--- src/rtl/i2c_regs_pkg.sv ---
// i2c_regs_pkg: shared constants for the I2C register block.
// Contents: register index constants, CTRL/STATUS/INT_STAT bit positions,
// and the PRESCALE reset value.
package i2c_regs_pkg;

  localparam logic [2:0] REG_CTRL     = 3'd0;
  localparam logic [2:0] REG_PRESCALE = 3'd1;
  localparam logic [2:0] REG_TXDATA   = 3'd2;
  localparam logic [2:0] REG_RXDATA   = 3'd3;
  localparam logic [2:0] REG_STATUS   = 3'd4;
  localparam logic [2:0] REG_INT_STAT = 3'd5;
  localparam logic [2:0] REG_INT_MASK = 3'd6;

  localparam int CTRL_EN       = 0;
  localparam int CTRL_TX_FLUSH = 1;
  localparam int CTRL_RX_FLUSH = 2;

  localparam int STAT_TX_EMPTY  = 0;
  localparam int STAT_TX_FULL   = 1;
  localparam int STAT_RX_EMPTY  = 2;
  localparam int STAT_RX_FULL   = 3;
  localparam int STAT_CORE_BUSY = 4;
  localparam int STAT_TX_LVL    = 8;
  localparam int STAT_RX_LVL    = 12;

  localparam int INT_NACK     = 0;
  localparam int INT_ARB_LOST = 1;
  localparam int INT_TX_OVF   = 2;
  localparam int INT_RX_OVF   = 3;

  localparam logic [15:0] PRESCALE_RST = 16'h00FF;

endpackage

--- src/rtl/i2c_sync_fifo.sv ---
// i2c_sync_fifo: 8-bit synchronous FIFO with flush.
// Ports: pclk/presetn clock and async active-low reset; push/din write side;
//        pop/dout read side (dout is the current head); flush empties the FIFO;
//        full/empty/level status; overflow pulses when a push is dropped.
// DEPTH must be a power of two (2, 4 or 8) so the pointers wrap naturally.
module i2c_sync_fifo
  import i2c_regs_pkg::*;
#(
  parameter int DEPTH = 4
) (
  input  logic                     pclk,
  input  logic                     presetn,
  input  logic                     push,
  input  logic [7:0]               din,
  input  logic                     pop,
  input  logic                     flush,
  output logic [7:0]               dout,
  output logic                     full,
  output logic                     empty,
  output logic [$clog2(DEPTH):0]   level,
  output logic                     overflow
);

  localparam int AW = $clog2(DEPTH);
  localparam logic [AW:0] LVL_MAX = (AW+1)'(DEPTH);

  logic [7:0]    mem [DEPTH];
  logic [AW-1:0] wr_ptr;
  logic [AW-1:0] rd_ptr;
  logic          do_push;
  logic          do_pop;

  assign full  = (level == LVL_MAX);
  assign empty = (level == '0);
  assign dout  = mem[rd_ptr];

  // A pop on a full FIFO frees the slot the concurrent push lands in.
  // Flush beats both and suppresses the overflow event.
  assign do_pop   = pop && !empty && !flush;
  assign do_push  = push && (!full || do_pop) && !flush;
  assign overflow = push && full && !do_pop && !flush;

  always_ff @(posedge pclk or negedge presetn) begin
    if (!presetn) begin
      wr_ptr <= '0;
      rd_ptr <= '0;
      level  <= '0;
    end else if (flush) begin
      wr_ptr <= '0;
      rd_ptr <= '0;
      level  <= '0;
    end else begin
      if (do_push) wr_ptr <= wr_ptr + AW'(1);
      if (do_pop)  rd_ptr <= rd_ptr + AW'(1);
      case ({do_push, do_pop})
        2'b10:   level <= level + 1'b1;
        2'b01:   level <= level - 1'b1;
        default: level <= level;
      endcase
    end
  end

  always_ff @(posedge pclk) begin
    if (do_push) mem[wr_ptr] <= din;
  end

endmodule

--- src/rtl/i2c_regs.sv ---
// i2c_regs: register file between the bus interface unit and the I2C core.
// Bus side:  wr_en/rd_en strobes, reg_addr, byte_en, ipwdata, iprdata (comb).
// Core side: core_en, prescale, TX FIFO head (tx_data/tx_valid/tx_pop),
//            RX FIFO input (rx_data/rx_push/rx_full), core_busy, event pulses,
//            registered intr.
// Build option: define I2C_REGS_INTR_EN to include INT_STAT/INT_MASK and intr;
// without it those registers read 0, events are dropped and intr is 0.
module i2c_regs
  import i2c_regs_pkg::*;
#(
  parameter int FIFO_DEPTH = 4
) (
  input  logic        pclk,
  input  logic        presetn,
  input  logic        wr_en,
  input  logic        rd_en,
  input  logic [2:0]  reg_addr,
  input  logic [3:0]  byte_en,
  input  logic [31:0] ipwdata,
  output logic [15:0] iprdata,
  output logic        core_en,
  output logic [15:0] prescale,
  output logic [7:0]  tx_data,
  output logic        tx_valid,
  input  logic        tx_pop,
  input  logic [7:0]  rx_data,
  input  logic        rx_push,
  output logic        rx_full,
  input  logic        core_busy,
  input  logic        ev_nack,
  input  logic        ev_arb_lost,
  output logic        intr
);

  localparam int LW = $clog2(FIFO_DEPTH) + 1;

  logic          wr_ctrl, wr_pre, wr_tx;
  logic          tx_flush, rx_flush, rx_pop;
  logic          tx_empty, tx_full, rx_empty;
  logic          tx_ovf, rx_ovf;
  logic [LW-1:0] tx_level, rx_level;
  logic [7:0]    rx_head;
  logic [15:0]   status;
  logic [3:0]    int_stat, int_mask;
  logic          unused_bus;

  assign wr_ctrl  = wr_en && (reg_addr == REG_CTRL) && byte_en[0];
  assign wr_pre   = wr_en && (reg_addr == REG_PRESCALE);
  assign wr_tx    = wr_en && (reg_addr == REG_TXDATA) && byte_en[0];
  assign tx_flush = wr_ctrl && ipwdata[CTRL_TX_FLUSH];
  assign rx_flush = wr_ctrl && ipwdata[CTRL_RX_FLUSH];
  assign rx_pop   = rd_en && (reg_addr == REG_RXDATA);
  assign tx_valid = !tx_empty;

  assign unused_bus = ^{ipwdata[31:16], byte_en[3:2]};

  always_ff @(posedge pclk or negedge presetn) begin
    if (!presetn) begin
      core_en  <= 1'b0;
      prescale <= PRESCALE_RST;
    end else begin
      if (wr_ctrl)               core_en        <= ipwdata[CTRL_EN];
      if (wr_pre && byte_en[0])  prescale[7:0]  <= ipwdata[7:0];
      if (wr_pre && byte_en[1])  prescale[15:8] <= ipwdata[15:8];
    end
  end

  i2c_sync_fifo #(.DEPTH(FIFO_DEPTH)) u_tx_fifo (
    .pclk     (pclk),
    .presetn  (presetn),
    .push     (wr_tx),
    .din      (ipwdata[7:0]),
    .pop      (tx_pop),
    .flush    (tx_flush),
    .dout     (tx_data),
    .full     (tx_full),
    .empty    (tx_empty),
    .level    (tx_level),
    .overflow (tx_ovf)
  );

  i2c_sync_fifo #(.DEPTH(FIFO_DEPTH)) u_rx_fifo (
    .pclk     (pclk),
    .presetn  (presetn),
    .push     (rx_push),
    .din      (rx_data),
    .pop      (rx_pop),
    .flush    (rx_flush),
    .dout     (rx_head),
    .full     (rx_full),
    .empty    (rx_empty),
    .level    (rx_level),
    .overflow (rx_ovf)
  );

`ifdef I2C_REGS_INTR_EN
  logic [3:0] int_evt, int_w1c;

  assign int_evt = {rx_ovf, tx_ovf, ev_arb_lost, ev_nack};
  assign int_w1c = (wr_en && (reg_addr == REG_INT_STAT) && byte_en[0]) ? ipwdata[3:0] : 4'h0;

  // Set has priority over clear so a same-cycle event is never lost.
  // intr is computed from the registered INT_STAT, giving one cycle of latency.
  always_ff @(posedge pclk or negedge presetn) begin
    if (!presetn) begin
      int_stat <= 4'h0;
      int_mask <= 4'h0;
      intr     <= 1'b0;
    end else begin
      int_stat <= (int_stat & ~int_w1c) | int_evt;
      if (wr_en && (reg_addr == REG_INT_MASK) && byte_en[0]) int_mask <= ipwdata[3:0];
      intr <= |(int_stat & int_mask);
    end
  end
`else
  logic unused_evt;

  assign unused_evt = ^{ev_nack, ev_arb_lost, tx_ovf, rx_ovf};
  assign int_stat   = 4'h0;
  assign int_mask   = 4'h0;
  assign intr       = 1'b0;
`endif

  always_comb begin
    status                       = 16'h0000;
    status[STAT_TX_EMPTY]        = tx_empty;
    status[STAT_TX_FULL]         = tx_full;
    status[STAT_RX_EMPTY]        = rx_empty;
    status[STAT_RX_FULL]         = rx_full;
    status[STAT_CORE_BUSY]       = core_busy;
    status[STAT_TX_LVL +: 4]     = 4'(tx_level);
    status[STAT_RX_LVL +: 4]     = 4'(rx_level);
  end

  always_comb begin
    iprdata = 16'h0000;
    case (reg_addr)
      REG_CTRL:     iprdata = {15'h0000, core_en};
      REG_PRESCALE: iprdata = prescale;
      REG_RXDATA:   iprdata = rx_empty ? 16'h0000 : {8'h00, rx_head};
      REG_STATUS:   iprdata = status;
      REG_INT_STAT: iprdata = {12'h000, int_stat};
      REG_INT_MASK: iprdata = {12'h000, int_mask};
      default:      iprdata = 16'h0000;
    endcase
  end

endmodule

--- config.mk ---
export PLATFORM = asap7
export DESIGN_NAME = i2c_regs
export DESIGN_NICKNAME = d
export VERILOG_FILES = /design/src/rtl/i2c_regs_pkg.sv /design/src/rtl/i2c_sync_fifo.sv /design/src/rtl/i2c_regs.sv
export SDC_FILE = /design/constraint.sdc
export NUM_CORES = 1
export LEC_CHECK = 0
export ABC_AREA = 1
export CORE_UTILIZATION = 57
export CORNER = BC
export DETAILED_ROUTE_END_ITERATION = 6
export DONT_BUFFER_PORTS = 1
export HOLD_SLACK_MARGIN = 2.0
export PLACE_DENSITY = 0.79
export SYNTH_ARGS = -nofsm -noshare
export SYNTH_HDL_FRONTEND = slang
export SYNTH_SLANG_ARGS = --single-unit
--- constraint.sdc ---
# times in ps, capacitances in fF
create_clock -name pclk -period 250 [get_ports pclk]
set_input_delay 75 -clock pclk [delete_from_list [all_inputs] [get_ports pclk]]
set_output_delay 75 -clock pclk [all_outputs]
set_load 0.5 [all_outputs]
--- asap7_excerpts/config.mk ---
# From asap7/config.mk (excerpt)
# A value set with ?= is a default, which the design's own settings replace.
export DONT_USE_CELLS          = *x1p*_ASAP7* *xp*_ASAP7*
export DONT_USE_CELLS          += SDF* ICG*
export IO_PLACER_H             ?= M4
export IO_PLACER_V             ?= M5
export PLACE_DENSITY ?= 0.60
export MIN_ROUTING_LAYER       ?= M2
export MIN_CLK_ROUTING_LAYER   ?= M4
export MAX_ROUTING_LAYER       ?= M7
--- asap7_excerpts/tech.lef ---
# From asap7/lef/asap7_tech_1x_201209.lef (excerpt)
LAYER M1
  TYPE ROUTING ;
  DIRECTION VERTICAL ;
  PITCH 0.036 ;
  WIDTH 0.018 ;
END M1
LAYER M2
  TYPE ROUTING ;
  DIRECTION HORIZONTAL ;
  WIDTH 0.018 ;
  PITCH 0.045 0.036 ;
END M2
LAYER M3
  TYPE ROUTING ;
  DIRECTION VERTICAL ;
  PITCH 0.036 ;
  WIDTH 0.018 ;
END M3
LAYER M4
  TYPE ROUTING ;
  DIRECTION HORIZONTAL ;
  PITCH 0.048 ;
  WIDTH 0.024 ;
END M4
LAYER M5
  TYPE ROUTING ;
  DIRECTION VERTICAL ;
  PITCH 0.048 ;
  WIDTH 0.024 ;
END M5
LAYER M6
  TYPE ROUTING ;
  DIRECTION HORIZONTAL ;
  PITCH 0.064 ;
  WIDTH 0.032 ;
END M6
LAYER M7
  TYPE ROUTING ;
  DIRECTION VERTICAL ;
  PITCH 0.064 ;
  WIDTH 0.032 ;
  TYPE ROUTING ;
  DIRECTION VERTICAL ;
END M7
# From asap7/lef/asap7sc7p5t_28_R_1x_220121a.lef (excerpt)
SITE asap7sc7p5t
  CLASS CORE ;
  SIZE 0.054 BY 0.270 ;
END asap7sc7p5t
--- asap7_excerpts/setRC.tcl ---
# From asap7/setRC.tcl (excerpt)
# kohm/um and fF/um, for estimates until the routed wires are extracted.
set_layer_rc -layer M2 -resistance 4.62311E-02 -capacitance 1.84542E-01
set_layer_rc -layer M3 -resistance 3.63251E-02 -capacitance 1.53955E-01
set_layer_rc -layer M4 -resistance 2.03083E-02 -capacitance 1.89434E-01
set_layer_rc -layer M5 -resistance 1.93005E-02 -capacitance 1.71593E-01
set_layer_rc -layer M6 -resistance 1.18619E-02 -capacitance 1.76146E-01
set_layer_rc -layer M7 -resistance 1.25311E-02 -capacitance 1.47030E-01
set_wire_rc -signal -resistance 3.23151E-02 -capacitance 1.73323E-01
set_wire_rc -clock -resistance 5.13971E-02 -capacitance 1.44549E-01
--- asap7_excerpts/cells.lib ---
/* An excerpt, not the whole library; the values are those that the flow read. Cells: for some kinds
   of gate, the type with the most total area after synthesis of the first run. It also covers part
   of the worst setup path after synthesis of the first run. Some of that path's arcs have their
   delay table, with only the index points near the path's slews and loads. Where several tables fit
   an arc's edges, the slowest sets its delay; tables that set no delay on this path are left out.
   Further tables are examples, with their first few index points only. All files have the units and
   conditions of the first. Other cells, attributes and tables are omitted. */
/* asap7/lib/NLDM/asap7sc7p5t_AO_RVT_FF_nldm_211120.lib.gz */
library (asap7sc7p5t_AO_RVT_FF_nldm_211120) {
  delay_model : table_lookup;
  capacitive_load_unit (1,ff);
  leakage_power_unit : "1pW";
  time_unit : "1ps";
  voltage_unit : "1V";
  nom_temperature : 0;
  nom_voltage : 0.77;
  operating_conditions (PVT_0P77V_0C) {
    process : 1;
    temperature : 0;
    voltage : 0.77;
  }
  lu_table_template (delay_template_7x7_x1) {
    variable_1 : input_net_transition;
    variable_2 : total_output_net_capacitance;
  }
  cell (AO21x1_ASAP7_75t_R) {
    area : 0.08748;
    leakage_power () {
      value : 82.0151;
    }
    pin (Y) {
      direction : output;
      function : "(A1 * A2) + (B)";
      max_capacitance : 46.08;
    }
    pin (A1) {
      direction : input;
      capacitance : 0.620008;
    }
    pin (A2) {
      direction : input;
      capacitance : 0.634173;
    }
    pin (B) {
      direction : input;
      capacitance : 0.634463;
    }
  }
  cell (AOI21x1_ASAP7_75t_R) {
    area : 0.11664;
    pin (Y) {
      direction : output;
      function : "(!A1 * !B) + (!A2 * !B)";
      max_capacitance : 23.04;
      timing () {
        related_pin : "B";
        timing_sense : negative_unate;
        timing_type : combinational;
        when : "(A1 * !A2)";
        cell_rise (delay_template_7x7_x1) {
          index_1 ("10, 20, 40");
          index_2 ("5.76, 11.52, 23.04");
          values ( \
            "22.0752, 36.696, 65.8836", \
            "25.2913, 39.8242, 68.9943", \
            "31.6689, 46.3363, 75.462" \
          );
        }
      }
    }
    pin (A1) {
      direction : input;
      capacitance : 1.23979;
    }
    pin (A2) {
      direction : input;
      capacitance : 1.08977;
    }
    pin (B) {
      direction : input;
      capacitance : 1.24162;
    }
  }
}
/* asap7/lib/NLDM/asap7sc7p5t_INVBUF_RVT_FF_nldm_220122.lib.gz */
library (asap7sc7p5t_INVBUF_RVT_FF_nldm_211120) {
  lu_table_template (delay_template_7x7_x1) {
    variable_1 : input_net_transition;
    variable_2 : total_output_net_capacitance;
  }
  cell (BUFx6f_ASAP7_75t_R) {
    area : 0.1458;
    pin (Y) {
      direction : output;
      function : "A";
      max_capacitance : 184.32;
      timing () {
        related_pin : "A";
        timing_sense : positive_unate;
        timing_type : combinational;
        cell_rise (delay_template_7x7_x1) {
          index_1 ("5, 10, 20");
          index_2 ("2.88, 5.76, 11.52, 23.04");
          values ( \
            "11.1796, 12.8783, 15.8158, 21.211", \
            "12.7552, 14.4453, 17.3573, 22.7503", \
            "15.2904, 17.0001, 19.9247, 25.3504" \
          );
        }
      }
    }
    pin (A) {
      direction : input;
      capacitance : 1.33316;
    }
  }
}
/* asap7/lib/NLDM/asap7sc7p5t_OA_RVT_FF_nldm_211120.lib.gz */
library (asap7sc7p5t_OA_RVT_FF_nldm_211120) {
  lu_table_template (delay_template_7x7_x1) {
    variable_1 : input_net_transition;
    variable_2 : total_output_net_capacitance;
  }
  cell (OA21x2_ASAP7_75t_R) {
    area : 0.10206;
    pin (Y) {
      direction : output;
      function : "(A1 * B) + (A2 * B)";
      max_capacitance : 92.16;
      timing () {
        related_pin : "B";
        timing_sense : positive_unate;
        timing_type : combinational;
        when : "(A1 * !A2)";
        cell_rise (delay_template_7x7_x1) {
          index_1 ("10, 20");
          index_2 ("1.44, 2.88, 5.76");
          values ( \
            "17.1387, 19.688, 24.067", \
            "18.9316, 21.4773, 25.8598" \
          );
        }
      }
    }
    pin (A1) {
      direction : input;
      capacitance : 0.618357;
    }
    pin (A2) {
      direction : input;
      capacitance : 0.64849;
    }
    pin (B) {
      direction : input;
      capacitance : 0.636321;
    }
  }
  cell (OAI21x1_ASAP7_75t_R) {
    area : 0.11664;
    leakage_power () {
      value : 91.5746;
    }
    pin (Y) {
      direction : output;
      function : "(!A1 * !A2) + (!B)";
      max_capacitance : 46.08;
    }
    pin (A1) {
      direction : input;
      capacitance : 1.23921;
    }
    pin (A2) {
      direction : input;
      capacitance : 1.07892;
    }
    pin (B) {
      direction : input;
      capacitance : 1.37889;
    }
  }
}
/* asap7/lib/NLDM/asap7sc7p5t_SIMPLE_RVT_FF_nldm_211120.lib.gz */
library (asap7sc7p5t_SIMPLE_RVT_FF_nldm_250407) {
  lu_table_template (delay_template_7x7) {
    variable_1 : input_net_transition;
    variable_2 : total_output_net_capacitance;
  }
  cell (NAND2x1_ASAP7_75t_R) {
    area : 0.08748;
    pin (Y) {
      direction : output;
      function : "(!A) + (!B)";
      max_capacitance : 46.08;
      timing () {
        related_pin : "B";
        timing_sense : negative_unate;
        timing_type : combinational;
        cell_rise (delay_template_7x7) {
          index_1 ("10, 20");
          index_2 ("0.72, 1.44");
          values ( \
            "7.80387, 9.91639", \
            "10.0462, 12.84" \
          );
        }
      }
    }
    pin (A) {
      direction : input;
      capacitance : 1.07898;
    }
    pin (B) {
      direction : input;
      capacitance : 1.08055;
    }
  }
}
/* asap7/lib/NLDM/asap7sc7p5t_SEQ_RVT_FF_nldm_220123.lib */
library (asap7sc7p5t_SEQ_RVT_FF_nldm_220123) {
  power_lut_template (passive_power_template_7x1) {
    variable_1 : input_transition_time;
  }
  cell (DFFHQNx1_ASAP7_75t_R) {
    area : 0.2916;
    leakage_power () {
      value : 150.698;
    }
    pin (QN) {
      direction : output;
      function : "IQN";
      max_capacitance : 46.08;
    }
    pin (CLK) {
      direction : input;
      capacitance : 0.52201;
      internal_power () {
        when : "(!D * !QN)";
        fall_power (passive_power_template_7x1) {
          index_1 ("5, 10, 20");
          values ( \
            "0.729938, 0.724046, 0.718802" \
          );
        }
      }
    }
    pin (D) {
      direction : input;
      capacitance : 0.62135;
    }
    ff (IQN,IQNN) {
      clocked_on : "CLK";
      next_state : "!D";
    }
  }
}
**After elaboration in Yosys (flattened, before gate mapping)**

Memory sizes are Yosys's and may differ from the RTL's.
Cells that the tools add are included.

- Register bits after elaboration: 31
- RAM bits: 64
- Input bits: 56
- Output and inout bits: 44
- Word-level logic and storage cells: 82
- Memories: 2

- Add/sub/neg operators: 8
- Eq/ne operators: 10
- Muxes and demuxes: 18
- Reductions and logical operators: 35

Memories:

| memory | words | bits a word | read ports | clocked after Yosys merged registers in | write ports | RTL line | RTL |
|---|---|---|---|---|---|---|---|
| u_rx_fifo.mem | 4 | 8 | 1 | 0 | 1 | i2c_sync_fifo.sv:27 | `logic [7:0] mem [DEPTH];` |
| u_tx_fifo.mem | 4 | 8 | 1 | 0 | 1 | i2c_sync_fifo.sv:27 |  |

Operators with widths:

| operator | count |
|---|---|
| $pmux W16 S4 | 1 |
| $logic_and A1 B1 Y1 | 18 |
| $mux W2 | 8 |
| $pmux W3 S2 | 2 |
| $eq A3 B3 Y1 const B | 3 |
| $logic_not A3 Y1 | 3 |
| $add A2 B1 Y2 const B | 4 |
| $mux W8 | 1 |
| $reduce_bool A2 Y1 | 4 |
| $add A3 B1 Y3 const B | 2 |
| $eq A3 B2 Y1 const B | 2 |
| $logic_not A1 Y1 | 6 |
| $mux W3 | 2 |
| $reduce_bool A3 Y1 | 2 |
| $sub A3 B1 Y3 const B | 2 |
| $eq A2 B1 Y1 const B | 2 |
| $eq A2 B2 Y1 const B | 2 |
| $mux W1 | 4 |
| $eq A3 B1 Y1 const B | 1 |
| $logic_or A1 B1 Y1 | 2 |

**Logic depth before layout (Yosys ltp)**

Gate-level depths: netlist of the first run.

- Depth in word-level cells: 12
- Mapped depth: 11
- Mapped depth without buffers: 10

**Modules after synthesis**

Synthesis of the first run repeated with hierarchy kept, for this count alone.

- Cell total of the unflattened synthesis: 591
- Area total of the unflattened synthesis: 78.018 µm²

Modules (own cells, without submodules):

| module | times used | cells an instance | area an instance (µm²) | seq. area each (µm²) |
|---|---|---|---|---|
| i2c_sync_fifo (u_tx_fifo) | 1 | 210 | 27.906 | 11.985 |
| i2c_sync_fifo (u_rx_fifo) | 1 | 210 | 27.877 | 11.985 |
| i2c_regs | 1 | 171 | 22.234 | 6.444 |

**Worst setup path before layout of the first run**

OpenSTA, ideal clock, no wires.

- Kind: in2reg
- Start: input reg_addr[2]
- End: memory u_rx_fifo.mem[0][6]
- Library setup time: 15.0 ps
- Arrival: 251.9 ps
- Data required time: 235.0 ps
- Setup slack: -16.9 ps
- Stages on the path: 11
- Buffers on the path: 2
- Path through: BUFx6f -> INVx5 -> NAND3x2 -> NOR2x2 -> NAND2x2 -> NAND2x2 -> AOI21x1 -> NAND2x2 -> BUFx6f -> NAND2x1 -> OA21x2

- Cells in the longest elaborated chain, start to end: 11
- Elaborated cells on any way between the ends: 14
- Those cells by class: eq/ne (1); mux (2); reduce/logical (11)

RTL lines:

| what | RTL line | RTL |
|---|---|---|
| from (decl) | i2c_regs.sv:17 | `input logic [2:0] reg_addr,` |
| $logic_not A3 Y1 | i2c_regs.sv:47 | `assign wr_ctrl = wr_en && (reg_addr == REG_CTRL) && byte_en[0];` |
| $logic_and A1 B1 Y1 (2 in series) | i2c_regs.sv:47 |  |
| $logic_and A1 B1 Y1 | i2c_regs.sv:51 | `assign rx_flush = wr_ctrl && ipwdata[CTRL_RX_FLUSH];` |
| $logic_not A1 Y1 | i2c_sync_fifo.sv:39, i2c_sync_fifo.sv:40 |  |
| $logic_and A1 B1 Y1 | i2c_sync_fifo.sv:39 | `assign do_pop = pop && !empty && !flush;` |
| $logic_or A1 B1 Y1 | i2c_sync_fifo.sv:40 | `assign do_push = push && (!full \|\| do_pop) && !flush;` |
| $logic_and A1 B1 Y1 | i2c_sync_fifo.sv:40 |  |
| $logic_and A1 B1 Y1 (*) | i2c_sync_fifo.sv:40 |  |
| $mux W1 (*) | i2c_sync_fifo.sv:64 | `if (do_push) mem[wr_ptr] <= din;` |
| $mux W1 (implied by the code) (*) | i2c_sync_fifo.sv:64 |  |
| to (decl) | i2c_sync_fifo.sv:27 |  |

Every way passes the cells marked *; elsewhere a longest branch is shown, timed or not.

**Worst setup path in the final report of the first run**

- Start: register u_rx_fifo.rd_ptr[0]
- End: output iprdata[7]

- Cells in the longest elaborated chain, start to end: 3

RTL lines:

| what | RTL line | RTL |
|---|---|---|
| from (decl) | i2c_sync_fifo.sv:29 | `logic [AW-1:0] rd_ptr;` |
| from (signal assigned) | i2c_sync_fifo.sv:54 | `if (do_pop) rd_ptr <= rd_ptr + AW'(1);` |
| $mem_v2 Z4 W8 | n/a |  |
| $mux W8 | i2c_regs.sv:140 | `REG_RXDATA: iprdata = rx_empty ? 16'h0000 : {8'h00, rx_head};` |
| $pmux W16 S4 | i2c_regs.sv:137 | `case (reg_addr)` |
| to (decl) | i2c_regs.sv:20 | `output logic [15:0] iprdata,` |

Every way passes these cells.

**The excerpt's cells in the synthesized netlist of the first run**

Cells by type:

| library cell | count | area of all instances (µm²) |
|---|---|---|
| DFFHQNx1 | 64 | 18.662 |
| OAI21x1 | 74 | 8.631 |
| AO21x1 | 79 | 6.911 |
| NAND2x1 | 68 | 5.949 |
| OA21x2 | 27 | 2.756 |
| AOI21x1 | 10 | 1.166 |
| BUFx6f | 4 | 0.583 |
| other types (22) | 233 | 28.387 |
| all cells | 559 | 73.046 |

**Slew, load and delay along the worst setup path after synthesis of the first run**

OpenSTA, ideal clock, no wires.

- Kind: in2reg
- Arrival at the input port: 75.0 ps

Arcs:

| library cell | timing arc | edges | slew at the input (ps) | fanout | output load (fF) | cell delay (ps) | output arrival (ps) |
|---|---|---|---|---|---|---|---|
| BUFx6f | A->Y | rise->rise | 0.0 | 7 | 9.22 | 13.1 | 88.1 |
| INVx5 | A->Y | rise->fall | 12.6 | 2 | 3.54 | 6.1 | 94.2 |
| NAND3x2 | A->Y | fall->rise | 7.0 | 1 | 2.23 | 9.2 | 103.4 |
| NOR2x2 | B->Y | rise->fall | 16.4 | 6 | 6.76 | 15.9 | 119.2 |
| NAND2x2 | B->Y | fall->rise | 21.4 | 6 | 7.05 | 19.6 | 138.8 |
| NAND2x2 | B->Y | rise->fall | 27.1 | 1 | 1.24 | 7.8 | 146.7 |
| AOI21x1 | B->Y | fall->rise | 10.1 | 6 | 11.06 | 35.6 | 182.2 |
| NAND2x2 | B->Y | rise->fall | 68.0 | 7 | 7.81 | 24.0 | 206.3 |
| BUFx6f | A->Y | fall->fall | 32.8 | 10 | 7.35 | 21.7 | 228.0 |
| NAND2x1 | B->Y | fall->rise | 10.5 | 1 | 0.64 | 7.7 | 235.7 |
| OA21x2 | B->Y | rise->rise | 12.7 | 1 | 0.62 | 16.2 | 251.9 |

- Arrival: 251.9 ps
- Data required time: 235.0 ps
- Setup slack: -16.9 ps

==> results of run 1 <==
==> layout make-up <==
class                           count  area (um^2)
Clock buffer                       11         1.27
Fill cell                         631         43.5
Tap cell                           82         2.39
Inverter                           77         3.63
Tie cell                           32         1.40
Multi-Input combinational cell    360         36.9
Clock inverter                      5        0.671
Sequential cell                    95         30.4
Timing Repair Buffer               47         4.74
==> per-layer routing <==
layer	GRT usage, %	share of wire, %
M2	19.4	34
M3	20.0	51
M4	2.82	8.7
M5	3.78	5.7
M6	0	0
M7	0	0
==> worst max-delay path by stage <==
stage / slack, ps / to / from / depth (start not counted)
floorplan: -8 / u_rx_fifo.mem[0][6]$_DFFE_PP_ / reg_addr[2] / 11
global placement: 5 / iprdata[1] / reg_addr[0] / 6
detailed placement: 5 / iprdata[1] / reg_addr[0] / 6
CTS: -20 / iprdata[7] / u_rx_fifo.rd_ptr[0]$_DFFE_PN0P_ / 5
global route: -28 / iprdata[7] / u_rx_fifo.rd_ptr[0]$_DFFE_PN0P_ / 5
finish: -20 / iprdata[7] / u_rx_fifo.rd_ptr[0]$_DFFE_PN0P_ / 5
==> synth_stat cells <==
cell	n	share of area, %
DFFHQNx1	64	26
AND3x1	16	1.9
AOI21x1	10	1.6
TIEHIx1	1	0.060
NOR3x2	1	0.40
BUFx3	4	0.48
NAND3x2	1	0.40
AND2x4	1	0.20
AO32x1	9	1.4
INVx1	71	4.3
BUFx2	17	1.7
DFFASRHQNx1	31	16
NAND2x2	9	1.8
NOR2x1	43	5.1
OR4x2	1	0.16
INVx3	3	0.30
TIELOx1	1	0.060
AO221x1	5	1.0
INVx2	1	0.080
OAI21x1	74	12
NAND2x1	68	8.1
BUFx6f	4	0.80
AND2x2	3	0.36
OA21x2	27	3.8
NOR2x2	5	1.0
NAND3x1	4	0.88
XOR2x2	4	0.88
AO21x1	79	9.5
INVx5	2	0.28
==> power by group through the flow <==
stage          combinational, mW  clock (mW)  sequential, mW
2_1_floorplan               1.09           0            1.12
3_3_place_gp                1.20           0            1.13
3_5_place_dp                1.22           0            1.14
4_1_cts                     1.26       0.347            1.12
5_1_grt                     1.39       0.365            1.13
6_report                    1.32       0.341            1.12
==> cell families after synthesis <==
logic type | Yosys count
flip-flops | 95
AO/OA/AOI/OAI | 204
AND/OR/NAND/NOR | 152
XOR/XNOR | 4
other | 2
buffers and inverters | 102
==> registers in the layout, indices dropped and copies added (netlist names) <==
| signal | count |
|---|---|
| u_tx_fifo.rd_ptr | 2 |
| u_tx_fifo.level | 3 |
| u_rx_fifo.rd_ptr | 2 |
| prescale | 16 |
| u_rx_fifo.wr_ptr | 2 |
| core_en | 1 |
| u_rx_fifo.mem | 32 |
| u_rx_fifo.level | 3 |
| u_tx_fifo.wr_ptr | 2 |
| u_tx_fifo.mem | 32 |
==> stage by stage <==
| stage | power (mW) | setup TNS [ps] | utilization [%] | cells | hold slack [ps] |
|---|---|---|---|---|---|
| finish | 2.78 | -137 | 65.2 | 709 | 21.5 |
| global route | 2.88 | -231 | 65.2 | 709 | 18.3 |
| CTS | 2.72 | -140 | 64.0 | 695 | 4.02 |
| detailed placement | 2.35 | 0 | 61.8 | 674 | 34.4 |
| global placement | 2.33 | 0 | 61.8 | 674 | 34.0 |
| floorplan | 2.21 | -203 | - | 589 | 33.4 |
==> repair_timing <==
| action | CTS | global route |
|---|---|---|
| hold buffers | 0 | 3 |
| hold endpoints to repair | 0 | 8 |
| setup endpoints to repair | 16 | 22 |
| gates cloned | 0 | 1 |
| setup buffers | 5 | 10 |
| gates resized for setup | 10 | 6 |
| pin swaps | 0 | 4 |
==> key figures, run 1 <==
Outcome
  – Status: complete, but fails checks
  – Violated checks: negative setup slack

Critical path
  – Worst path top cell family by delay: compound AO/OA/AOI/OAI gates
  – CP Launch Type: flop
  – CP Data Required Time: 175 ps
  – CP arrival: 195 ps
  – Max FO, Critical Path: 9
  – Worst-path cell chain: INVx2 -> BUFx6f -> AO21x1 -> AO21x1 -> AO32x1
  – Worst Reg-to-Reg Cells: 9
  – Critical-path top delay cell: DFFASRHQNx1
  – Reg-to-Reg End: u_tx_fifo.wr_ptr[1]$_DFFE_PN0P_
  – RR Startpoint: u_tx_fifo.level[2]$_DFFE_PN0P_
  – Slowest Stage Delay on Critical Path: 50 ps
  – Crit-path most repeated cell: AO21x1
  – CP Class: flop to output pin
  – WP buf/inv: 2
  – CP Capture Type: output pin
  – R2R setup slack: 18 ps

Final layout
  – Layout cell share with drive strength beyond 1: 20.1%
  – Most frequent cells in the layout: AO21x1 (79), OAI21x1 (74), INVx1 (69)
  – Antenna Cells: 0
  – Commonest non-fill, non-tap cell in the layout: AO21x1
  – Layout area overhead: 11.5%
  – Fin area: 81.4 um^2
  – Nets: 678

Power and ir drop
  – Static Leak: 44.8 nW
  – Reg power frac: 40.2%
  – Sw Share: 38.0%
  – Combinational fraction of design power: 47.5%
  – PD cells: 34,100 nW/um^2
  – Pint: 1.72 mW
  – VDD IR max: 15.4 mV
  – Clock power share: 12.3%
  – Sw power: 1.06 mW

CTS
  – CTS root buf: BUFx4
  – CTS clk-pin slew, worst paths: 22 ps
  – CTS Sinks: 95
  – Clock Latency Late Sink: 49 ps
  – CTS H-tree depth: 3
  – CTS buffer count: 9
  – Max Root-Sink Buffers: 2
  – TritonCTS clock tree: built

Drt
  – Initial DRC Count: 83
  – Via/cell ratio: 6.91
  – M4 WL post-DR: 118 um
  – DR WL M3: 695 um
  – M2 WL: 465 um
  – Vias: 4,901
  – Final WL: 1.36 mm
  – ANT nets after route: 0
  – First-pass DRT Iterations: 3
  – Drc violations: 0
  – WL/cell: 1.91 um

Timing
  – Slew margin rel.: 77.6%
  – Clk_skew: 3.32 ps
  – Fin. Hold Viols: 0
  – Worst-margin pin slew: 71.8 ps
  – Slew Limit Fails: 0
  – Tmin final: 270 ps
  – Fmax achieved: 3710 MHz
  – RSZ-0062 raised after global routing: yes
  – Final setup viols: 8
  – Worst Slack Setup Final: -19.5 ps
  – Fin crit share: 108%

Global route
  – Total track usage: 9.41%
  – Gr ovfl total: 0
  – First-pass GRT wire length: 2.17 mm
  – Largest net degree at the start of global routing: 32
  – Vias in the first global route: 4,665

Logic synthesis
  – Synth cell types: 29
  – Seq/Total Area, Yosys: 41.6%
  – FF+latch count, synth: 95
  – Main combinational cell family by area after synthesis: compound AO/OA/AOI/OAI gates
  – Mapped Area: 73.0 um^2
  – Ys Warns: 1
  – Cells after synthesis: 559
  – Compound-Gate Fraction of Synth Area: 29.1%
  – Post-synthesis adder-cell area fraction: 0%
  – Syn Area/Cell: 0.131 um^2
  – Post-synthesis xor/xnor area fraction: 0.878%
  – Post-synthesis simple-gate area fraction: 20.4%

Placed design
  – Dpl ws: 5.33 ps
  – Dpl hpwl: 1.00 mm
  – Port-buffer cells: 0
  – DP Area: 77.3 um^2
  – Routability-driven placement congestion ratio: 0.533

Run
  – Max_cap viols: 0

Floorplanning
  – Die height: 13.3 um
  – Total core area: 125 um^2
  – DIE AREA: 177 um^2
  – IO Pins: 100
  – Chip width: 13.3 um
  – Initial Util: 58.5%
  – Std cell rows: 41

Min path
  – HP Class: primary input to async pin
(Power assumes the default switching activity.)
==> inputs of run 2 (changes only) <==
--- a/config.mk
+++ b/config.mk
@@ -6,12 +6,14 @@
 export NUM_CORES = 1
 export LEC_CHECK = 0
 export ABC_AREA = 1
+export CAP_MARGIN = 10
 export CORE_UTILIZATION = 57
 export CORNER = BC
 export DETAILED_ROUTE_END_ITERATION = 6
 export DONT_BUFFER_PORTS = 1
 export HOLD_SLACK_MARGIN = 2.0
 export PLACE_DENSITY = 0.79
+export SETUP_SLACK_MARGIN = 10.0
 export SYNTH_ARGS = -nofsm -noshare
 export SYNTH_HDL_FRONTEND = slang
 export SYNTH_SLANG_ARGS = --single-unit
==> key figures, run 2 (synthesized netlist as in run 1, its figures left out) <==
CTS
  – CTS buffer count: 9 (unchanged)
  – Clock Latency Late Sink: 49 ps (about the same)
  – CTS root buf: BUFx4 (unchanged)
  – CTS Sinks: 95 (unchanged)
  – TritonCTS clock tree: built (unchanged)
  – CTS H-tree depth: 3 (unchanged)
  – Max Root-Sink Buffers: 2 (unchanged)
  – CTS clk-pin slew, worst paths: 22 ps (about the same)

Drt
  – ANT nets after route: 0 (unchanged)
  – Via/cell ratio: 6.93 (was 6.91)
  – Initial DRC Count: 82 (was 83)
  – WL/cell: 1.90 um (was 1.91 um)
  – Vias: 4,928 (was 4,901)
  – DR WL M3: 670 um (was 695 um)
  – First-pass DRT Iterations: 3 (unchanged)
  – M4 WL post-DR: 117 um (was 118 um)
  – M2 WL: 480 um (was 465 um)
  – Drc violations: 0 (unchanged)
  – Final WL: 1.35 mm (was 1.36 mm)

Run
  – Max_cap viols: 0 (unchanged)

Critical path
  – CP Class: flop to output pin (unchanged)
  – Critical-path top delay cell: DFFASRHQNx1 (unchanged)
  – Worst path top cell family by delay: compound AO/OA/AOI/OAI gates (unchanged)
  – Slowest Stage Delay on Critical Path: 51 ps (was 50 ps)
  – WP buf/inv: 2 (unchanged)
  – CP Data Required Time: 175 ps (about the same)
  – Worst-path cell chain: BUFx6f -> INVx6 -> AO21x1 -> AO21x1 -> AND3x1 -> AO221x1 (was INVx2 -> BUFx6f -> AO21x1 -> AO21x1 -> AO32x1)
  – CP Capture Type: output pin (unchanged)
  – Max FO, Critical Path: 6 (was 9)
  – CP Launch Type: flop (unchanged)
  – Crit-path most repeated cell: AO21x1 (unchanged)
  – CP arrival: 195 ps (about the same)

Timing
  – Final setup viols: 8 (unchanged)
  – Tmin final: 270 ps (about the same)
  – Worst Slack Setup Final: -20.4 ps (was -19.5 ps)
  – Worst-margin pin slew: 65.1 ps (was 71.8 ps)
  – Fin. Hold Viols: 0 (unchanged)
  – RSZ-0062 raised after global routing: yes (unchanged)
  – Fmax achieved: 3700 MHz (was 3710 MHz)
  – Slew margin rel.: 79.6% (was 77.6%)
  – Setup TNS: -130 ps (was -137 ps)
  – Slew Limit Fails: 0 (unchanged)
  – Fin crit share: 108% (about the same)
  – Clk_skew: 2.80 ps (was 3.32 ps)
  – Minimum hold slack: 6.04 ps (was 21.5 ps)

Outcome
  – Status: complete, but fails checks (unchanged)
  – Violated checks: negative setup slack (unchanged)

Power and ir drop
  – Tot Pwr: 2.80 mW (was 2.78 mW)
  – Sw power: 1.06 mW (about the same)
  – Reg power frac: 39.6% (was 40.2%)
  – Pint: 1.74 mW (was 1.72 mW)
  – VDD IR max: 15.5 mV (was 15.4 mV)
  – Static Leak: 45.5 nW (was 44.8 nW)
  – PD cells: 34,100 nW/um^2 (about the same)
  – Combinational fraction of design power: 48.2% (was 47.5%)
  – Clock power share: 12.2% (was 12.3%)
  – Sw Share: 38.0% (about the same)

Placed design
  – Dpl ws: 2.76 ps (was 5.33 ps)
  – Placed Cells incl. Taps: 673 (was 674)
  – DP Area: 77.4 um^2 (was 77.3 um^2)
  – Routability-driven placement congestion ratio: 0.543 (was 0.533)
  – Dpl hpwl: 1.00 mm (about the same)
  – Port-buffer cells: 0 (unchanged)

Final layout
  – Nets: 680 (was 678)
  – Antenna Cells: 0 (unchanged)
  – Layout Utilization: 65.7% (was 65.2%)
  – Commonest non-fill, non-tap cell in the layout: AO21x1 (unchanged)
  – Layout cell share with drive strength beyond 1: 21.3% (was 20.1%)
  – Fin area: 82.0 um^2 (was 81.4 um^2)
  – Non-Filler Instances: 711 (was 709)
  – Layout area overhead: 12.3% (was 11.5%)
  – Biggest regs: u_rx_fifo.mem (32), u_tx_fifo.mem (32), prescale (16) (unchanged)
  – Most frequent cells in the layout: AO21x1 (79), OAI21x1 (74), INVx1 (67) (was AO21x1 (79), OAI21x1 (74), INVx1 (69))

Floorplanning
  – Std cell rows: 41 (unchanged)
  – IO Pins: 100 (unchanged)
  – Die height: 13.3 um (unchanged)
  – Total core area: 125 um^2 (unchanged)
  – Initial Util: 58.5% (unchanged)
  – DIE AREA: 177 um^2 (unchanged)
  – Chip width: 13.3 um (unchanged)

Global route
  – Total track usage: 9.38% (was 9.41%)
  – Largest net degree at the start of global routing: 32 (unchanged)
  – First-pass GRT wire length: 2.16 mm (was 2.17 mm)
  – Vias in the first global route: 4,568 (was 4,665)
  – Gr ovfl total: 0 (unchanged)

Min path
  – HP Class: primary input to async pin (unchanged)
## run 2: timing repair
action,in CTS,in global routing
setup endpoints to repair,17,24
hold buffers,0,1
gates cloned,2,1
setup buffers,6,12
endpoints found under the hold margin,0,5
pin swaps,8,7
resized for setup,19,11
## run 2: final timing paths
check	startpoint	to	slack, ps	cells past startpoint
max in group asynchronous	presetn	u_tx_fifo.level[2]$_DFFE_PN0P_	217	1
max	u_rx_fifo.rd_ptr[0]$_DFFE_PN0P_	iprdata[1]	-20	6
max reg2reg	u_tx_fifo.level[2]$_DFFE_PN0P_	u_tx_fifo.mem[0][5]$_DFFE_PP_	24	9
min reg2reg	u_tx_fifo.mem[1][4]$_DFFE_PP_	u_tx_fifo.mem[1][4]$_DFFE_PP_	35	1
min	presetn	u_tx_fifo.rd_ptr[1]$_DFFE_PN0P_	6	0
min in group pclk	ipwdata[15]	prescale[15]$_DFFE_PN0P_	24	1
## run 2: worst reg2reg max path, delay by kind of cell (launching register included)
family | cells | stage delay (ps)
AOI/OAI and AO/OA | 4 | 74
buffers and inverters | 3 | 51
DFF | 1 | 46
and+or+nand+nor | 2 | 45
## run 2: per-layer routing
metal  track usage (%)  up-vias  share of wire [%]
M2                20.0     2644                 35
M3                19.1      277                 50
M5                4.17        0                6.2
M1                   -     1928                  -
M4                2.73       79                8.6
M6                   0        0                  0
M7                   0        -                  0
## run 2: final cells by class
type / count / area, um^2
Fill cell: 648 / 42.9
Multi-Input combinational cell: 360 / 37.2
Sequential cell: 95 / 30.4
Timing Repair Buffer: 48 / 4.93
Inverter: 77 / 3.72
Tap cell: 82 / 2.39
Tie cell: 32 / 1.40
Clock buffer: 11 / 1.22
Clock inverter: 5 / 0.685
Timing Repair inverter: 1 / 0.0729
## run 2: power groups by stage
stage	clock (mW)	sequential [mW]	combinational, mW
3_3_place_gp	0	1.13	1.21
6_report	0.341	1.11	1.35
5_1_grt	0.364	1.12	1.42
4_1_cts	0.345	1.11	1.30
2_1_floorplan	0	1.12	1.09
3_5_place_dp	0	1.13	1.23
==> inputs of run 3 (changes only) <==
--- a/config.mk
+++ b/config.mk
@@ -7,12 +7,12 @@
 export LEC_CHECK = 0
 export ABC_AREA = 1
 export CAP_MARGIN = 10
-export CORE_UTILIZATION = 57
+export CORE_UTILIZATION = 63
 export CORNER = BC
 export DETAILED_ROUTE_END_ITERATION = 6
 export DONT_BUFFER_PORTS = 1
 export HOLD_SLACK_MARGIN = 2.0
-export PLACE_DENSITY = 0.79
+export PLACE_DENSITY = 0.82
 export SETUP_SLACK_MARGIN = 10.0
 export SYNTH_ARGS = -nofsm -noshare
 export SYNTH_HDL_FRONTEND = slang
==> constraint.sdc (replaced) <==
# times in ps, capacitances in fF
create_clock -name pclk -period 290 [get_ports pclk]
set_input_delay 87 -clock pclk [delete_from_list [all_inputs] [get_ports pclk]]
set_output_delay 87 -clock pclk [all_outputs]
set_load 0.5 [all_outputs]
==> key figures, run 3 (synthesized netlist as in run 1, its figures left out) <==
Timing
  – Minimum hold slack: 13.8 ps (was 6.04 ps)
  – Setup TNS: 0 ps (was -130 ps)
  – RSZ-0062 raised after global routing: yes (unchanged)
  – Fin. Hold Viols: 0 (unchanged)
  – Clk_skew: 3.51 ps (was 2.80 ps)
  – Slew Limit Fails: 0 (unchanged)
  – Worst-margin pin slew: 75.6 ps (was 65.1 ps)
  – Fin crit share: 97.4%
  – Final setup viols: 0 (was 8)
  – Tmin final: 282 ps
  – Slew margin rel.: 76.4% (was 79.6%)
  – Fmax achieved: 3540 MHz
  – Worst Slack Setup Final: 7.54 ps (was -20.4 ps)

Drt
  – ANT nets after route: 0 (unchanged)
  – Via/cell ratio: 7.08 (was 6.93)
  – M4 WL post-DR: 118 um (was 117 um)
  – Initial DRC Count: 77 (was 82)
  – Final WL: 1.34 mm (was 1.35 mm)
  – WL/cell: 1.95 um (was 1.90 um)
  – Drc violations: 0 (unchanged)
  – Vias: 4,848 (was 4,928)
  – First-pass DRT Iterations: 4 (was 3)
  – DR WL M3: 672 um (was 670 um)
  – M2 WL: 455 um (was 480 um)

Floorplanning
  – Chip width: 12.8 um (was 13.3 um)
  – Std cell rows: 39 (was 41)
  – IO Pins: 100 (unchanged)
  – Initial Util: 64.9% (was 58.5%)
  – Die height: 12.8 um (was 13.3 um)
  – Total core area: 113 um^2 (was 125 um^2)
  – DIE AREA: 163 um^2 (was 177 um^2)

Critical path
  – Worst Reg-to-Reg Cells: 9 (unchanged)
  – RR Startpoint: u_tx_fifo.level[2]$_DFFE_PN0P_ (unchanged)
  – CP Data Required Time: 203 ps (was 175 ps)
  – Max FO, Critical Path: 7 (was 6)
  – CP Capture Type: output pin (unchanged)
  – CP Launch Type: flop (unchanged)
  – CP Class: flop to output pin (unchanged)
  – Reg-to-Reg End: u_tx_fifo.mem[2][4]$_DFFE_PP_ (was u_tx_fifo.mem[0][5]$_DFFE_PP_)
  – R2R setup slack: 30 ps (was 24 ps)
  – Critical path origin: u_rx_fifo.rd_ptr[0]$_DFFE_PN0P_ (unchanged)
  – CP arrival: 195 ps (about the same)
  – Worst Setup EP: iprdata[1] (unchanged)

Final layout
  – Non-Filler Instances: 685 (was 711)
  – Layout cell share with drive strength beyond 1: 17.3% (was 21.3%)
  – Antenna Cells: 0 (unchanged)
  – Layout Utilization: 70.7% (was 65.7%)
  – Commonest non-fill, non-tap cell in the layout: AO21x1 (unchanged)
  – Most frequent cells in the layout: AO21x1 (79), OAI21x1 (74), INVx1 (69) (was AO21x1 (79), OAI21x1 (74), INVx1 (67))
  – Nets: 658 (was 680)
  – Biggest regs: u_rx_fifo.mem (32), u_tx_fifo.mem (32), prescale (16) (unchanged)
  – Layout area overhead: 8.94% (was 12.3%)

CTS
  – CTS root buf: BUFx4 (unchanged)
  – CTS Sinks: 95 (unchanged)
  – TritonCTS clock tree: built (unchanged)
  – CTS buffer count: 9 (unchanged)
  – CTS H-tree depth: 3 (unchanged)
  – CTS clk-pin slew, worst paths: 22 ps (about the same)
  – Clock Latency Late Sink: 50 ps (was 49 ps)
  – CTS hold repair buffers: 0 (unchanged)
  – Max Root-Sink Buffers: 2 (unchanged)

Global route
  – Vias in the first global route: 4,570 (was 4,568)
  – First-pass GRT wire length: 2.15 mm (was 2.16 mm)
  – Gr ovfl total: 0 (unchanged)
  – Largest net degree at the start of global routing: 32 (unchanged)
  – Total track usage: 10.2% (was 9.38%)

Power and ir drop
  – PD cells: 29,800 nW/um^2 (was 34,100 nW/um^2)
  – VDD IR max: 10.7 mV (was 15.5 mV)
  – Static Leak: 43.0 nW (was 45.5 nW)

Placed design
  – Dpl ws: 17.8 ps (was 2.76 ps)
  – Dpl hpwl: 997 um (was 1.00 mm)
  – Port-buffer cells: 0 (unchanged)
  – Placed Cells incl. Taps: 659 (was 673)
  – Routability-driven placement congestion ratio: 0.539 (was 0.543)

Min path
  – HP Class: primary input to async pin (unchanged)

Run
  – Max_cap viols: 0 (unchanged)

Outcome
  – Status: completed (was complete, but fails checks)
==> run 3: cell types whose count changed in the layout (fill, tap and decap cells not counted) <==
cell,before,now
BUFx12,1,2
INVx1,67,69
BUFx6f,13,5
INVx5,3,2
BUFx2,3,0
NAND2x1,64,68
AND3x4,1,0
NAND2x2,13,9
BUFx3,33,22
CKINVDCx6p67,0,1
INVx3,7,4
AND3x1,14,15
==> run 3: area by class of cell <==
cell class	instances	area, um^2
repair buffers	27	2.65
flip-flops and latches	95	30.4
tie cells	32	1.40
clock buffers	11	1.39
well taps	78	2.27
inverters	77	3.62
multi-input cells	360	36.9
fillers	554	33.0
clock inverters	5	0.977
==> run 3: worst min-delay path by stage <==
stage | start | endpoint | slack [ps] | depth (start not counted)
3_3_place_gp | u_tx_fifo.mem[1][4]$_DFFE_PP_ | u_tx_fifo.mem[1][4]$_DFFE_PP_ | 34 | 1
2_1_floorplan | u_tx_fifo.mem[1][0]$_DFFE_PP_ | u_tx_fifo.mem[1][0]$_DFFE_PP_ | 33 | 1
4_1_cts | presetn | prescale[0]$_DFFE_PN1P_ | 13 | 0
5_1_grt | presetn | prescale[0]$_DFFE_PN1P_ | 12 | 0
6_report | presetn | prescale[0]$_DFFE_PN1P_ | 14 | 0
3_5_place_dp | u_tx_fifo.mem[0][4]$_DFFE_PP_ | u_tx_fifo.mem[0][4]$_DFFE_PP_ | 34 | 1
==> run 3: metrics by stage <==
step | instance area [um^2] | power [mW]
after floorplan | 74.4 | 1.91
after CTS | 79.6 | 2.37
final | 79.6 | 2.37
after global routing | 79.6 | 2.45
after global placement | 76.1 | 1.99
after detailed placement | 76.1 | 2.01
==> run 3: repair_timing <==
item                       in CTS  in global routing
setup endpoints to repair       8                 11
gates resized for setup         7                  1
setup buffers                  10                  0
pin swaps                       2                  1
==> run 3: worst max-delay path, cell delays in order (launching register included) <==
cell and delay, ps:
DFFASRHQNx1 51, INVx2 11, BUFx6f 16, AO21x1 15, AO21x1 15, AND3x1 12, AO221x1 24
==> run 3: report_power, final <==
| group | internal, mW | total, mW | switching (mW) |
|---|---|---|---|
| sequential | 0.817 | 0.956 | 0.139 |
| clock | 0.137 | 0.327 | 0.189 |
| combinational | 0.508 | 1.09 | 0.578 |
==> run 3: per-layer routing <==
layer	global-route usage (%)	vias up	part of all wire (%)
M3	21.2	294	50
M4	2.43	86	8.8
M1	-	1884	-
M5	4.64	0	6.6
M2	21.4	2584	34
M6	0	0	0
M7	0	-	0
